===== src/rtl/q65_stim_gen.sv =====
// Parametrised stimulus generator: bounded COUNT / GRAY / LFSR / WALK sequences
// delivered over a valid/advance handshake, with a start/done/abort run protocol.
module q65_stim_gen #(
  parameter int unsigned       WIDTH     = 8,
  parameter logic [31:0]       NTICKS    = 32'd256,
  parameter logic [WIDTH-1:0]  LFSR_TAPS = WIDTH'(8'hB8)
) (
  input  logic             clk,
  input  logic             rst_n,
  input  logic             start,
  input  logic             abort,
  input  logic [1:0]       mode,
  input  logic [WIDTH-1:0] seed,
  input  logic             advance,
  output logic [WIDTH-1:0] out,
  output logic             valid,
  output logic [31:0]      counter,
  output logic             busy,
  output logic             done
);

  typedef enum logic [1:0] {S_IDLE, S_RUN, S_DONE} state_t;
  typedef enum logic [1:0] {M_COUNT, M_GRAY, M_LFSR, M_WALK} mode_t;

  state_t           state, state_n;
  mode_t            mode_r, mode_n;
  logic [WIDTH-1:0] out_r, out_n;
  logic [WIDTH-1:0] bin_r, bin_n;   // binary shadow of the Gray sequence
  logic [31:0]      cnt_r, cnt_n;

  function automatic logic [WIDTH-1:0] to_gray(input logic [WIDTH-1:0] b);
    return b ^ (b >> 1);
  endfunction

  // NOTE: every always_comb output gets a default first, so no path can infer a latch.
  always_comb begin
    state_n = state;
    mode_n  = mode_r;
    out_n   = out_r;
    bin_n   = bin_r;
    cnt_n   = cnt_r;

    unique case (state)
      S_IDLE, S_DONE: begin
        if (start) begin
          state_n = S_RUN;
          mode_n  = mode_t'(mode);
          cnt_n   = '0;
          bin_n   = seed;
          unique case (mode_t'(mode))
            M_COUNT: out_n = seed;
            M_GRAY:  out_n = to_gray(seed);
            M_LFSR:  out_n = (seed == '0) ? WIDTH'(1) : seed;  // all-zero LFSR state locks up
            M_WALK:  out_n = WIDTH'(1);
          endcase
        end
      end
      S_RUN: begin
        if (advance) begin
          if (cnt_r == NTICKS - 32'd1) begin
            // Final transfer: out keeps the last delivered value.
            state_n = S_DONE;
            cnt_n   = NTICKS;
          end else begin
            cnt_n = cnt_r + 32'd1;
            unique case (mode_r)
              M_COUNT: out_n = out_r + WIDTH'(1);
              M_GRAY: begin
                bin_n = bin_r + WIDTH'(1);
                out_n = to_gray(bin_n);
              end
              M_LFSR:  out_n = (out_r >> 1) ^ (out_r[0] ? LFSR_TAPS : '0);
              M_WALK:  out_n = (out_r << 1) | (out_r >> (WIDTH - 1));
            endcase
          end
        end
      end
      default: state_n = S_IDLE;
    endcase

    if (abort) begin
      state_n = S_IDLE;
      mode_n  = M_COUNT;
      out_n   = '0;
      bin_n   = '0;
      cnt_n   = '0;
    end
  end

  // NOTE: sequential state uses non-blocking assignments and an async active-low reset.
  always_ff @(posedge clk or negedge rst_n) begin
    if (!rst_n) begin
      state  <= S_IDLE;
      mode_r <= M_COUNT;
      out_r  <= '0;
      bin_r  <= '0;
      cnt_r  <= '0;
    end else begin
      state  <= state_n;
      mode_r <= mode_n;
      out_r  <= out_n;
      bin_r  <= bin_n;
      cnt_r  <= cnt_n;
    end
  end

  // Handshake outputs decode registered state only; advance never reaches valid combinationally.
  assign out     = out_r;
  assign counter = cnt_r;
  assign valid   = (state == S_RUN);
  assign busy    = (state == S_RUN);
  assign done    = (state == S_DONE);

endmodule


===== config.mk =====
export PLATFORM = asap7
export DESIGN_NAME = q65_stim_gen
export DESIGN_NICKNAME = d
export VERILOG_FILES = /design/src/rtl/q65_stim_gen.sv
export SDC_FILE = /design/constraint.sdc
export NUM_CORES = 1
export LEC_CHECK = 0
export BUFFER_PORTS_ARGS = -buffer_cell BUFx2_ASAP7_75t_R
export CAP_MARGIN = 10
export CORE_ASPECT_RATIO = 0.7
export CORE_MARGIN = 0.5
export CORE_UTILIZATION = 53
export CORNER = TC
export CTS_BUF_LIST = BUFx4_ASAP7_75t_R BUFx8_ASAP7_75t_R BUFx16f_ASAP7_75t_R
export DETAILED_ROUTE_END_ITERATION = 8
export GPL_TIMING_DRIVEN = 0
export PLACE_DENSITY_LB_ADDON = 0.3
export SYNTH_ARGS = -nofsm -noshare
export SYNTH_HDL_FRONTEND = slang
export SYNTH_SLANG_ARGS = --single-unit

===== constraint.sdc =====
# times in ps, capacitances in fF
create_clock -name clk -period 323 [get_ports clk]
set_input_delay 48.45 -clock clk [delete_from_list [all_inputs] [get_ports clk]]
set_output_delay 48.45 -clock clk [all_outputs]
set_load 5 [all_outputs]

=== After elaboration in Yosys (flattened, before gate mapping) ===
Index checks and enable logic that the tools add are counted.

* Logic and storage cells: 67
* Memory bits (read-only): 0
* Output and inout port bits: 43
* Latch bits: 0
* Memories kept: 0
* Register bits after elaboration: 52
* Input port bits: 15
* Bits in writable memories: 0

* Bitwise logic cells: 4
* Shift-type cells: 0
* Div/mod/pow operators: 0
* $mul: 0
* Reductions and logical operators: 13
* $lt $le $gt $ge: 0
* Add/sub/neg operators: 3
* Equal/unequal tests: 14
* Muxes and demuxes: 28

{| class="wikitable"
|+ Operators by type and width
! kind !! count
|-
| $mux 32 || 4
|-
| $mux 8 || 11
|-
| $pmux 32 s2 || 1
|-
| $pmux 8 s4 || 2
|-
| $add 32x1->32 const B || 1
|-
| $eq 32x8->1 const B || 1
|-
| $pmux 8 s2 || 2
|-
| $add 8x1->8 const B || 2
|-
| $xor 8x7->8 || 2
|-
| $mux 2 || 7
|-
| $eq 2x2->1 const B || 5
|-
| $ne 3x3->1 const B || 3
|-
| $logic_not 8->1 || 1
|-
| $or 8x1->8 || 1
|-
| $xor 7x8->8 || 1
|-
| $eq 2x1->1 const B || 3
|-
| $logic_not 2->1 || 3
|-
| $ne 3x2->1 const B || 2
|-
| $reduce_and 3->1 || 2
|-
| $reduce_and 5->1 || 1
|-
| $pmux 2 s2 || 1
|-
| $reduce_and 4->1 || 1
|-
| $reduce_bool 2->1 || 2
|-
| $reduce_bool 3->1 || 1
|-
| 2 further kinds || 2
|}

=== Logic depth before layout (Yosys ltp) ===
Gate-level depths: netlist (run 1).

* Word-level depth: 7
* Gate-level depth with buffers: 8
* Gate-level depth less buffers: 6

=== Least setup slack after synthesis (run 1) ===
OpenSTA, ideal clock, no wires.

* Path type: reg2reg
* Start point: reg cnt_r[4], in the netlist counter[4]
* End point: reg bin_r[4]
* Buffers on the path: 2
* Arrival: 304.0 ps
* Stages on the path, launching flop included: 8
* Setup time: 28.3 ps
* Clock period less this slack: 332.4 ps
* Path slack: -9.4 ps
* Data required time: 294.7 ps
* Cell sequence: DFFASRHQNx1 -> OR5x1 -> OR2x2 -> OR5x1 -> BUFx6f -> BUFx12f -> OA211x2 -> OAI22x1

* Longest elaborated chain between the ends: 3

{| class="wikitable"
|+ RTL lines
! what !! RTL line !! RTL
|-
| start: declaration || 29 || <nowiki>logic [31:0] cnt_r, cnt_n;</nowiki>
|-
| start signal: assignment || 103 || <nowiki>cnt_r <= cnt_n;</nowiki>
|-
| $eq 32x8->1 || 60 || <nowiki>if (cnt_r == NTICKS - 32'd1) begin</nowiki>
|-
| $ne 3x3->1 (no line) || -- ||
|-
| $reduce_and 5->1 (no line) || -- ||
|-
| end signal: assignment || 102 || <nowiki>bin_r <= bin_n;</nowiki>
|-
| end: declaration || 28 || <nowiki>logic [WIDTH-1:0] bin_r, bin_n;</nowiki>
|}

No other way between the ends.
A chain may end at the register's enable or synchronous reset.

=== Worst setup path after layout (run 1) ===
* Start point: reg cnt_r[4], in the netlist counter[4]
* End point: reg bin_r[3]

The elaborated chain is that of the path after synthesis.

==> impl_metrics.env, run 1 <==
export IMPL_synth_yosys_seq_area_share=0.337
export IMPL_gr_usage_all_layers=0.130
export IMPL_insertedDiodeCount=0
export IMPL_area_growth_syn_to_layout_pct=21.1
export IMPL_cts_htree_levels=2
export IMPL_timing_max_transition_violations_final=0
export IMPL_swShare=0.428
export IMPL_path_class="flop to flop"
export IMPL_cpLargestDelayFamily="simple AND/OR/NAND/NOR gates"
export IMPL_clock_skew_final_ps=4.79
export IMPL_cts_root_buffer="BUFx4_ASAP7_75t_R"
export IMPL_critical_path_buf_inv_count=2
export IMPL_num_clock_sinks=52
export IMPL_finalSetupViolations=10
export IMPL_final_critical_path_setup_slack_ps=-5.03
export IMPL_critical_path_cell_chain="OR5x1 -> OR2x2 -> OR5x1 -> BUFx6f -> BUFx12f -> OA211x2 -> OAI22x1"
export IMPL_crit_path_frequent_cell="OR5x1_ASAP7_75t_R"
export IMPL_synth_area_leader_cell="DFFASRHQNx1_ASAP7_75t_R"
export IMPL_register_share_of_total_power=0.307
export IMPL_ctsHoldBuffers=0
export IMPL_drive_gt1_frac=0.399
export IMPL_die_span_in_y_um=9.79
export IMPL_rsz0062_at_grt="yes"
export IMPL_cellLeakagePower_nw=59.7
export IMPL_ioPinCount=58
export IMPL_failed_checks="setup timing"
export IMPL_final_core_util=0.657
export IMPL_yosysTopAreaCellShare=0.337
export IMPL_final_seq_area_um2=19.7
export IMPL_initial_utilization=0.542
export IMPL_worst_setup_path_end_kind="flop"
export IMPL_clockBufferDepth=2
export IMPL_finalInstanceArea_um2=70.8
export IMPL_wire_length_of_the_first_global_routing_pass_mm=2.20
export IMPL_synthesis_yosys_warnings=1
export IMPL_hpwl_after_dpl_mm=1.01
export IMPL_std_cell_core_area_um2=108
export IMPL_relSlewSlack=0.252
export IMPL_routed_wire_length_per_instance_um=2.13
export IMPL_grt_max_degree=53
export IMPL_post_synth_instance_area_um2=58.5
export IMPL_combinationalPowerShare=0.468
export IMPL_die_area_um2=133
export IMPL_cts_buffers_inserted=5
export IMPL_synth_ff_latch_count=52
export IMPL_max_cap_viol_count=0
export IMPL_report_final_hold_viol_count=0
export IMPL_detail_route_drc_violations=0
export IMPL_synth_async_reset_ratio=1.00
export IMPL_vias_per_cell=7.73
export IMPL_number_of_design_rule_violations_left_by_the_first_detailed_router_iteration=156
export IMPL_max_vdd_ir_drop_v=0.00227
export IMPL_multi_input_comb_area_um2=34.2
export IMPL_cp_arrival_ps=370
export IMPL_clkSlewWorstSetupHoldPaths_ps=31
export IMPL_route_vias_total=5089
export IMPL_outcome="complete, but fails checks"
export IMPL_netlist_top_cells_area="DFFASRHQNx1_ASAP7_75t_R 34%, XNOR2x2_ASAP7_75t_R 8.0%, AND2x2_ASAP7_75t_R 4.8%, INVx1_ASAP7_75t_R 4.4%, OR4x1_ASAP7_75t_R 4.4%"
export IMPL_p_total_uw=488
export IMPL_fmax_ghz=3.05
export IMPL_min_period_over_period=1.02
export IMPL_instance_count_of_the_mapped_netlist=447
export IMPL_yosysUniqueCellTypes=37
export IMPL_detail_route_first_pass_iterations=5
export IMPL_tightestPinTransition_ps=239
export IMPL_timing_hold_ws_ps=11.0
export IMPL_crit_fanout=8
export IMPL_dominantRegCellSynth="DFFASRHQNx1_ASAP7_75t_R"
export IMPL_clkPwrFrac=0.224
export IMPL_layout_commonest_cell="BUFx2_ASAP7_75t_R"
export IMPL_cp_slowest_stage_delay_ps=73
export IMPL_cts_tree="done"
export IMPL_grt_ovf=0
export IMPL_pre_cts_ws_ps=-23.4
export IMPL_routabilityCongestion=0.609
export IMPL_antenna_left=0
export IMPL_most_common_layout_cells="77 x BUFx2_ASAP7_75t_R, 57 x INVx1_ASAP7_75t_R, 52 x DFFASRHQNx1_ASAP7_75t_R, 52 x TIEHIx1_ASAP7_75t_R, 32 x AND2x2_ASAP7_75t_R"
export IMPL_first_global_vias=4348
export IMPL_worstSetupStartpointType="flop"
export IMPL_p_per_area_mw_per_mm2=6890
export IMPL_switching_power_uw=209
export IMPL_worst_skew_late_latency_ps=61
export IMPL_wirelength_mm=1.40
export IMPL_nNetsFinal=608
export IMPL_cp_slowest_cell="DFFASRHQNx1_ASAP7_75t_R"
export IMPL_dpl_instance_area_um2=66.7
export IMPL_n_fill_cell=597
export IMPL_cp_data_required_time_ps=365
export IMPL_placementRows=32
export IMPL_cellInternalPower_uw=279
export IMPL_holdCritPathClass="input pin to flop"
export IMPL_synth_avg_cell_area_um2=0.131
export IMPL_horizontal_extent_of_the_die_um=13.6
export IMPL_final_period_minus_worst_setup_slack_ps=328
export IMPL_numPortBuffers=56
[tightest hold or removal path, delay by kind of cell]
kind                   cells  cell delay, ps
AO/OA/AOI/OAI              2              21
buffers and inverters      1              20
[per-layer routing]
metal | up-vias | global-route usage | wire length, um
M5 | 0 | 0.0238 | 28
M4 | 49 | 0.0461 | 219
M3 | 449 | 0.223 | 616
M7 | - | 0 | 0
M2 | 2769 | 0.349 | 536
M1 | 1822 | - | -
M6 | 0 | 0 | 0
[worst paths after layout]
check	start	endpoint	slack, ps	depth (start not counted)
worst max register to register	counter[4]	bin_r[3]	-5	7
max in group asynchronous	rst_n	out[0]	244	1
worst min register to register	bin_r[3]	bin_r[3]	67	1
worst max-delay path	counter[4]	bin_r[3]	-5	7
min in group asynchronous	rst_n	counter[5]	30	1
worst min-delay path	seed[4]	bin_r[4]	11	3
[power groups by stage]
stage          registers (mW)  logic, mW  clock network [mW]
3_3_place_gp            0.154      0.218                   0
3_5_place_dp            0.154      0.221                   0
4_1_cts                 0.150      0.225               0.110
2_1_floorplan           0.153      0.182                   0
6_report                0.150      0.229               0.109
5_1_grt                 0.151      0.238               0.116
[final cells by class]
cell class | count | area share
well taps | 64 | 0.0264
plain buffers | 25 | 0.0299
repair buffers | 88 | 0.102
clock buffers | 6 | 0.00968
multi-input cells | 310 | 0.482
clock inverters | 2 | 0.00247
inverters | 59 | 0.0371
tie cells | 52 | 0.0321
flip-flops and latches | 52 | 0.278
[sequential cells by signal, indices dropped and copies added (netlist names)]
name / cells
state: 2
bin_r: 8
mode_r: 2
out: 8
counter: 32
[cell usage after synthesis (2+ instances only)]
library cell / number
INVx1_ASAP7_75t_R: 59
NAND2x2_ASAP7_75t_R: 2
NOR2x1_ASAP7_75t_R: 11
NOR3x1_ASAP7_75t_R: 4
OR5x1_ASAP7_75t_R: 12
XNOR2x2_ASAP7_75t_R: 29
XOR2x2_ASAP7_75t_R: 2
AO221x1_ASAP7_75t_R: 3
AND2x2_ASAP7_75t_R: 32
AO32x1_ASAP7_75t_R: 8
AO21x1_ASAP7_75t_R: 19
OAI22x1_ASAP7_75t_R: 6
OR2x2_ASAP7_75t_R: 8
BUFx2_ASAP7_75t_R: 22
OA211x2_ASAP7_75t_R: 16
OR4x1_ASAP7_75t_R: 25
AOI22x1_ASAP7_75t_R: 4
AO31x2_ASAP7_75t_R: 2
DFFASRHQNx1_ASAP7_75t_R: 52
OR3x1_ASAP7_75t_R: 22
OA21x2_ASAP7_75t_R: 15
AOI21x1_ASAP7_75t_R: 10
AND3x1_ASAP7_75t_R: 27
NAND2x1_ASAP7_75t_R: 21
AND4x1_ASAP7_75t_R: 8
OAI21x1_ASAP7_75t_R: 17
[what timing repair did]
item,CTS,global route
setup endpoints to repair,27,34
gates resized for setup,3,6
pin swaps,7,8
setup buffers,19,13
hold endpoints to repair,0,0
[stage by stage]
step                TNS, ps  std cells
global route          -85.9        658
global placement      -96.0        618
CTS                   -49.0        645
finish                -26.5        658
floorplan                 0        498
detailed placement     -158        618
[cells by family (layout without fill, tap and decap cells)]
group / count (synthesis) / after routing / synth area share
XOR/XNOR: 31 / 31 / 0.0850
AND/OR/NAND/NOR: 173 / 173 / 0.281
buffers and inverters: 84 / 180 / 0.0800
other: 1 / 52 / 0.000748
flip-flops: 52 / 52 / 0.337
AO/OA/AOI/OAI: 106 / 106 / 0.216
(Power assumes the default switching activity.)
==> inputs of run 2 (changes only) <==
--- a/config.mk
+++ b/config.mk
@@ -16,4 +16,5 @@
 export GPL_TIMING_DRIVEN = 0
 export PLACE_DENSITY_LB_ADDON = 0.3
+export SETUP_SLACK_MARGIN = 40.0
 export SYNTH_ARGS = -nofsm -noshare
 export SYNTH_HDL_FRONTEND = slang
==> constraint.sdc (replaced) <==
# times in ps, capacitances in fF
create_clock -name clk -period 323 [get_ports clk]
set_input_delay 64.6 -clock clk [delete_from_list [all_inputs] [get_ports clk]]
set_output_delay 64.6 -clock clk [all_outputs]
set_load 5 [all_outputs]
==> run 2 against run 1 <==
The flow now finishes without violations. Non-clock buffer count increased by 15. Count of clock-buffer cells in the layout unchanged. First-iteration DRC count shrank 12%. Hold slack better by 17 ps. Via count increased by 2.5%. Setup slack gained 12 ps. Die area unchanged. Largest cell class unchanged.
==> impl_metrics.env, run 2 (same netlist as run 1, synthesis figures left out) <==
export IMPL_clock_skew_final_ps=4.47
export IMPL_numPortBuffers=56
export IMPL_combinationalPowerShare=0.504
export IMPL_rsz0062_at_grt="yes"
export IMPL_nNetsFinal=623
export IMPL_finalSetupViolations=0
export IMPL_most_common_layout_cells="66 x BUFx2_ASAP7_75t_R, 57 x INVx1_ASAP7_75t_R, 52 x DFFASRHQNx1_ASAP7_75t_R, 52 x TIEHIx1_ASAP7_75t_R, 42 x BUFx3_ASAP7_75t_R"
export IMPL_detail_route_drc_violations=0
export IMPL_grt_ovf=0
export IMPL_cp_slowest_cell="DFFASRHQNx1_ASAP7_75t_R"
export IMPL_path_class="flop to flop"
export IMPL_min_period_over_period=0.979
export IMPL_area_growth_syn_to_layout_pct=24.9
export IMPL_cp_slowest_stage_delay_ps=68
export IMPL_critical_path_buf_inv_count=3
export IMPL_clockBufferDepth=2
export IMPL_max_vdd_ir_drop_v=0.00240
export IMPL_cpLargestDelayFamily="simple AND/OR/NAND/NOR gates"
export IMPL_cp_data_required_time_ps=365
export IMPL_first_global_vias=4567
export IMPL_num_clock_sinks=52
export IMPL_max_cap_viol_count=0
export IMPL_finalInstanceArea_um2=73.0
export IMPL_largest_reg_flops=32
export IMPL_hpwl_after_dpl_mm=1.01
export IMPL_grt_max_degree=53
export IMPL_initial_utilization=0.542
export IMPL_placementRows=32
export IMPL_horizontal_extent_of_the_die_um=13.6
export IMPL_holdCritPathClass="input pin to flop"
export IMPL_route_vias_total=5215
export IMPL_wirelength_mm=1.46
export IMPL_worst_skew_late_latency_ps=60
export IMPL_cellInternalPower_uw=288
export IMPL_cp_arrival_ps=358
export IMPL_cts_root_buffer="BUFx4_ASAP7_75t_R"
export IMPL_wire_length_of_the_first_global_routing_pass_mm=2.26
export IMPL_ctsHoldBuffers=0
export IMPL_cts_tree="done"
export IMPL_detailroute_wirelength_m3_um=651
export IMPL_cellLeakagePower_nw=63.6
export IMPL_antenna_left=0
export IMPL_die_area_um2=133
export IMPL_cts_htree_levels=2
export IMPL_final_period_minus_worst_setup_slack_ps=316
export IMPL_placedCellCount=618
export IMPL_crit_fanout=10
export IMPL_final_critical_path_setup_slack_ps=6.65
export IMPL_worstSetupStartpointType="flop"
export IMPL_tightestPinTransition_ps=248
export IMPL_n_fill_cell=562
export IMPL_switching_power_uw=207
export IMPL_swShare=0.418
export IMPL_p_per_area_mw_per_mm2=6780
export IMPL_timing_max_transition_violations_final=0
export IMPL_m2Wirelength_um=522
export IMPL_final_seq_area_um2=19.7
export IMPL_pre_cts_ws_ps=-25.9
export IMPL_layout_commonest_cell="BUFx2_ASAP7_75t_R"
export IMPL_die_span_in_y_um=9.79
export IMPL_crit_path_frequent_cell="BUFx6f_ASAP7_75t_R"
export IMPL_outcome="finished, final reports clean"
export IMPL_final_instance_count_excl_fill=672
export IMPL_relSlewSlack=0.223
export IMPL_timing_hold_ws_ps=28.4
export IMPL_routabilityCongestion=0.631
export IMPL_critical_path_cell_chain="OR3x1 -> BUFx6f -> OR2x2 -> OR5x1 -> BUFx6f -> BUFx6f -> NAND2x2 -> AO221x1"
export IMPL_worst_setup_path_end_kind="flop"
export IMPL_report_final_hold_viol_count=0
export IMPL_gr_usage_all_layers=0.134
export IMPL_detail_route_first_pass_iterations=4
export IMPL_std_cell_core_area_um2=108
export IMPL_vias_per_cell=7.76
export IMPL_drive_gt1_frac=0.421
export IMPL_m4_wirelength_um=257
export IMPL_clkPwrFrac=0.192
export IMPL_fmax_ghz=3.16
export IMPL_insertedDiodeCount=0
export IMPL_number_of_design_rule_violations_left_by_the_first_detailed_router_iteration=138
export IMPL_dpl_instance_area_um2=66.8
export IMPL_routed_wire_length_per_instance_um=2.17
export IMPL_cts_buffers_inserted=5
export IMPL_clkSlewWorstSetupHoldPaths_ps=28
export IMPL_multi_input_comb_area_um2=34.4
export IMPL_p_total_uw=495
export IMPL_register_share_of_total_power=0.304
export IMPL_ioPinCount=58
## run 2: cell types whose count changed in the layout (fill, tap and decap cells not counted), moves of 2 or more
cell                before  now
AO21x1_ASAP7_75t_R      19   17
AO21x2_ASAP7_75t_R       0    2
BUFx2_ASAP7_75t_R       77   66
BUFx3_ASAP7_75t_R       28   42
BUFx4_ASAP7_75t_R        5    7
BUFx6f_ASAP7_75t_R       6   17
INVx3_ASAP7_75t_R        2    0
## run 2: power groups by stage
stage	clock network, mW	logic [mW]	registers (mW)
after floorplan	0	0.184	0.153
after global placement	0	0.219	0.154
after detailed placement	0	0.221	0.154
after CTS	0.0967	0.240	0.150
after global routing	0.102	0.257	0.151
final	0.0952	0.249	0.150
## run 2: worst register-to-register path: stages (launching register included)
cell and delay [ps]:
DFFASRHQNx1_ASAP7_75t_R 68, OR3x1_ASAP7_75t_R 36, BUFx6f_ASAP7_75t_R 23, OR2x2_ASAP7_75t_R 30, OR5x1_ASAP7_75t_R 43, BUFx6f_ASAP7_75t_R 25
BUFx6f_ASAP7_75t_R 21, NAND2x2_ASAP7_75t_R 20, AO221x1_ASAP7_75t_R 35
## run 2: final cells by class
class / count / area share
clock inverter: 1 / 0.000799
inverter: 59 / 0.0367
buffer: 25 / 0.0361
tie: 52 / 0.0312
clock buffer: 6 / 0.00839
sequential: 52 / 0.270
multi-input combinational: 310 / 0.471
timing repair buffer: 103 / 0.121
tap: 64 / 0.0256
## run 2: final timing paths
path | startpoint | to | slack, ps | cells after the start
min | seed[7] | bin_r[7] | 28 | 3
min reg2reg | bin_r[3] | bin_r[3] | 68 | 1
min in group asynchronous | rst_n | counter[7] | 43 | 1
max | counter[2] | bin_r[0] | 7 | 8
max reg2reg | counter[2] | bin_r[0] | 7 | 8
max in group asynchronous | rst_n | out[7] | 224 | 1
## run 2: stage by stage
step | util | setup TNS (ps)
2_1_floorplan | - | 0
3_3_place_gp | 0.620 | -76.2
3_5_place_dp | 0.620 | -153
4_1_cts | 0.669 | 0
5_1_grt | 0.677 | 0
6_report | 0.677 | 0
## run 2: timing repair
item / CTS / global route
setup buffers: 40 / 4
setup endpoints to repair: 53 / 56
cloned: 3 / 0
resized for setup: 24 / 18
pin swaps: 15 / 3
## run 2: metal layers
layer,track usage,part of all wire
M2,0.360,0.36
M3,0.237,0.45
M4,0.0388,0.18
M5,0.0238,0.020
M6,0,0
M7,0,0
==> inputs of run 3 (changes only) <==
- SETUP_SLACK_MARGIN: 40.0 -> not set
==> run 3 against run 2 <==
The flow now finishes with violations (setup timing). Count of clock-buffer cells in the layout stayed put. Final cell count fell by 2.1%. Sequential cell count is the same. Hold slack worse by 1.4 ps. Register-to-register slack got worse by 13 ps. Critical path type unchanged. Sequential share of layout area rose by 0.80 points. Clock power increased by 14%. Global-route usage down 0.41 points. Via count shrank 3.2%. Critical path depth is 1 lower. Design area decreased by 2.9%. Setup slack got worse by 13 ps.
==> impl_metrics.env, run 3 (same netlist as run 1, synthesis figures left out) <==
export IMPL_critical_path_cell_chain="OR5x1 -> OR2x2 -> OR5x1 -> BUFx6f -> BUFx12f -> OA211x2 -> OAI22x1"
export IMPL_holdCritPathClass="input pin to flop"
export IMPL_vias_per_cell=7.67
export IMPL_finalSetupViolations=11
export IMPL_routabilityCongestion=0.609
export IMPL_worst_skew_late_latency_ps=61
export IMPL_rsz0062_at_grt="yes"
export IMPL_drive_gt1_frac=0.399
export IMPL_hold_path_cell_count=3
export IMPL_nNetsFinal=608
export IMPL_timing_max_transition_violations_final=0
export IMPL_worstReg2RegStart="counter[4]"
export IMPL_report_final_hold_viol_count=0
export IMPL_crit_fanout=8
export IMPL_numPortBuffers=56
export IMPL_r2r_end="bin_r[3]"
export IMPL_path_class="flop to flop"
export IMPL_number_of_design_rule_violations_left_by_the_first_detailed_router_iteration=145
export IMPL_cp_arrival_ps=371
export IMPL_first_global_vias=4351
export IMPL_area_growth_syn_to_layout_pct=21.3
export IMPL_max_vdd_ir_drop_v=0.00233
export IMPL_initial_utilization=0.542
export IMPL_layout_commonest_cell="BUFx2_ASAP7_75t_R"
export IMPL_worstHoldStart="seed[5]"
export IMPL_horizontal_extent_of_the_die_um=13.6
export IMPL_cts_tree="done"
export IMPL_insertedDiodeCount=0
export IMPL_clockBufferDepth=2
export IMPL_wire_length_of_the_first_global_routing_pass_mm=2.20
export IMPL_gr_usage_all_layers=0.130
export IMPL_num_clock_sinks=52
export IMPL_worst_setup_path_end_kind="flop"
export IMPL_p_per_area_mw_per_mm2=6890
export IMPL_crit_path_frequent_cell="OR5x1_ASAP7_75t_R"
export IMPL_min_period_over_period=1.02
export IMPL_detail_route_drc_violations=0
export IMPL_clock_skew_final_ps=4.57
export IMPL_cellLeakagePower_nw=59.9
export IMPL_hpwl_after_dpl_mm=1.01
export IMPL_ioPinCount=58
export IMPL_cp_data_required_time_ps=365
export IMPL_pre_cts_ws_ps=-26.1
export IMPL_detailroute_wirelength_m3_um=612
export IMPL_reg2reg_slack_ps=-6
export IMPL_final_period_minus_worst_setup_slack_ps=329
export IMPL_cp_slowest_stage_delay_ps=73
export IMPL_relSlewSlack=0.246
export IMPL_clkSlewWorstSetupHoldPaths_ps=31
export IMPL_m4_wirelength_um=217
export IMPL_failed_checks="setup timing"
export IMPL_std_cell_core_area_um2=108
export IMPL_r2r_worst_path_cells=7
export IMPL_die_area_um2=133
export IMPL_setup_tns_final_ps=-33.7
export IMPL_final_critical_path_setup_slack_ps=-6.03
export IMPL_grt_ovf=0
export IMPL_holdPathEnd="bin_r[5]"
export IMPL_routed_wire_length_per_instance_um=2.13
export IMPL_critical_path_buf_inv_count=2
export IMPL_detail_route_first_pass_iterations=4
export IMPL_most_common_layout_cells="77 x BUFx2_ASAP7_75t_R, 57 x INVx1_ASAP7_75t_R, 52 x DFFASRHQNx1_ASAP7_75t_R, 52 x TIEHIx1_ASAP7_75t_R, 32 x AND2x2_ASAP7_75t_R"
export IMPL_outcome="complete, but fails checks"
export IMPL_wirelength_mm=1.40
export IMPL_m2Wirelength_um=538
export IMPL_fmax_ghz=3.04
export IMPL_antenna_left=0
export IMPL_cts_htree_levels=2
export IMPL_die_span_in_y_um=9.79
export IMPL_max_cap_viol_count=0
export IMPL_cp_slowest_cell="DFFASRHQNx1_ASAP7_75t_R"
export IMPL_cts_root_buffer="BUFx4_ASAP7_75t_R"
export IMPL_placementRows=32
export IMPL_largest_reg_flops=32
export IMPL_worstSetupStartpointType="flop"
export IMPL_route_vias_total=5050
export IMPL_cpLargestDelayFamily="simple AND/OR/NAND/NOR gates"
export IMPL_grt_max_degree=53
export IMPL_cts_buffers_inserted=5
export IMPL_tightestPinTransition_ps=241
-- run 3: what timing repair did --
action	in CTS	in global routing
hold buffers	0	0
gates resized for setup	5	7
endpoints found under the setup margin	27	34
pin swaps	7	9
setup buffers	19	13
-- run 3: final cells by class --
class                   instances  area, um2
clock inverters                 2      0.175
plain buffers                  25       2.17
repair buffers                 88       7.20
fillers                       596       36.9
flip-flops and latches         52       19.7
clock buffers                   6      0.685
tie cells                      52       2.27
multi-input cells             310       34.2
inverters                      59       2.65
well taps                      64       1.87
-- run 3: worst max-delay path by stage --
stage                     startpoint       end  slack (ps)  cells past startpoint
after global placement      state[0]     valid         -23                      6
after detailed placement    state[0]     valid         -26                      6
after global routing      counter[4]  bin_r[3]         -12                      7
after CTS                 counter[3]  bin_r[3]         -10                      7
after floorplan           counter[5]  bin_r[4]         0.5                      7
final                     counter[4]  bin_r[3]          -6                      7
-- run 3: where the power goes --
part	internal, mW	switching [mW]
Clock	0.0420	0.0674
Sequential	0.138	0.0122
Combinational	0.100	0.129
-- run 3: worst min-delay path: stages --
cell and delay (ps):
BUFx2_ASAP7_75t_R 20, AOI21x1_ASAP7_75t_R 13, OAI22x1_ASAP7_75t_R 8
-- run 3: stage by stage --
| stage | instance area (um2) | hold slack, ps | util | total power [mW] | instances |
|---|---|---|---|---|---|
| CTS | 69.5 | 25.4 | 0.644 | 0.486 | 645 |
| finish | 70.9 | 27.1 | 0.658 | 0.489 | 658 |
| floorplan | 60.7 | 43.4 | - | 0.335 | 498 |
| detailed placement | 66.7 | 68.3 | 0.619 | 0.375 | 618 |
| global route | 70.9 | 25.8 | 0.658 | 0.506 | 658 |
| global placement | 66.7 | 66.5 | 0.619 | 0.372 | 618 |
-- run 3: layer usage --
metal  vias to the layer above  track usage  share of wire
M2                        2729        0.349           0.38
M5                           0       0.0238          0.022
M1                        1822            -              -
M6                           0            0              0
M3                         447        0.223           0.44
M4                          52       0.0461           0.16
M7                           -            0              0
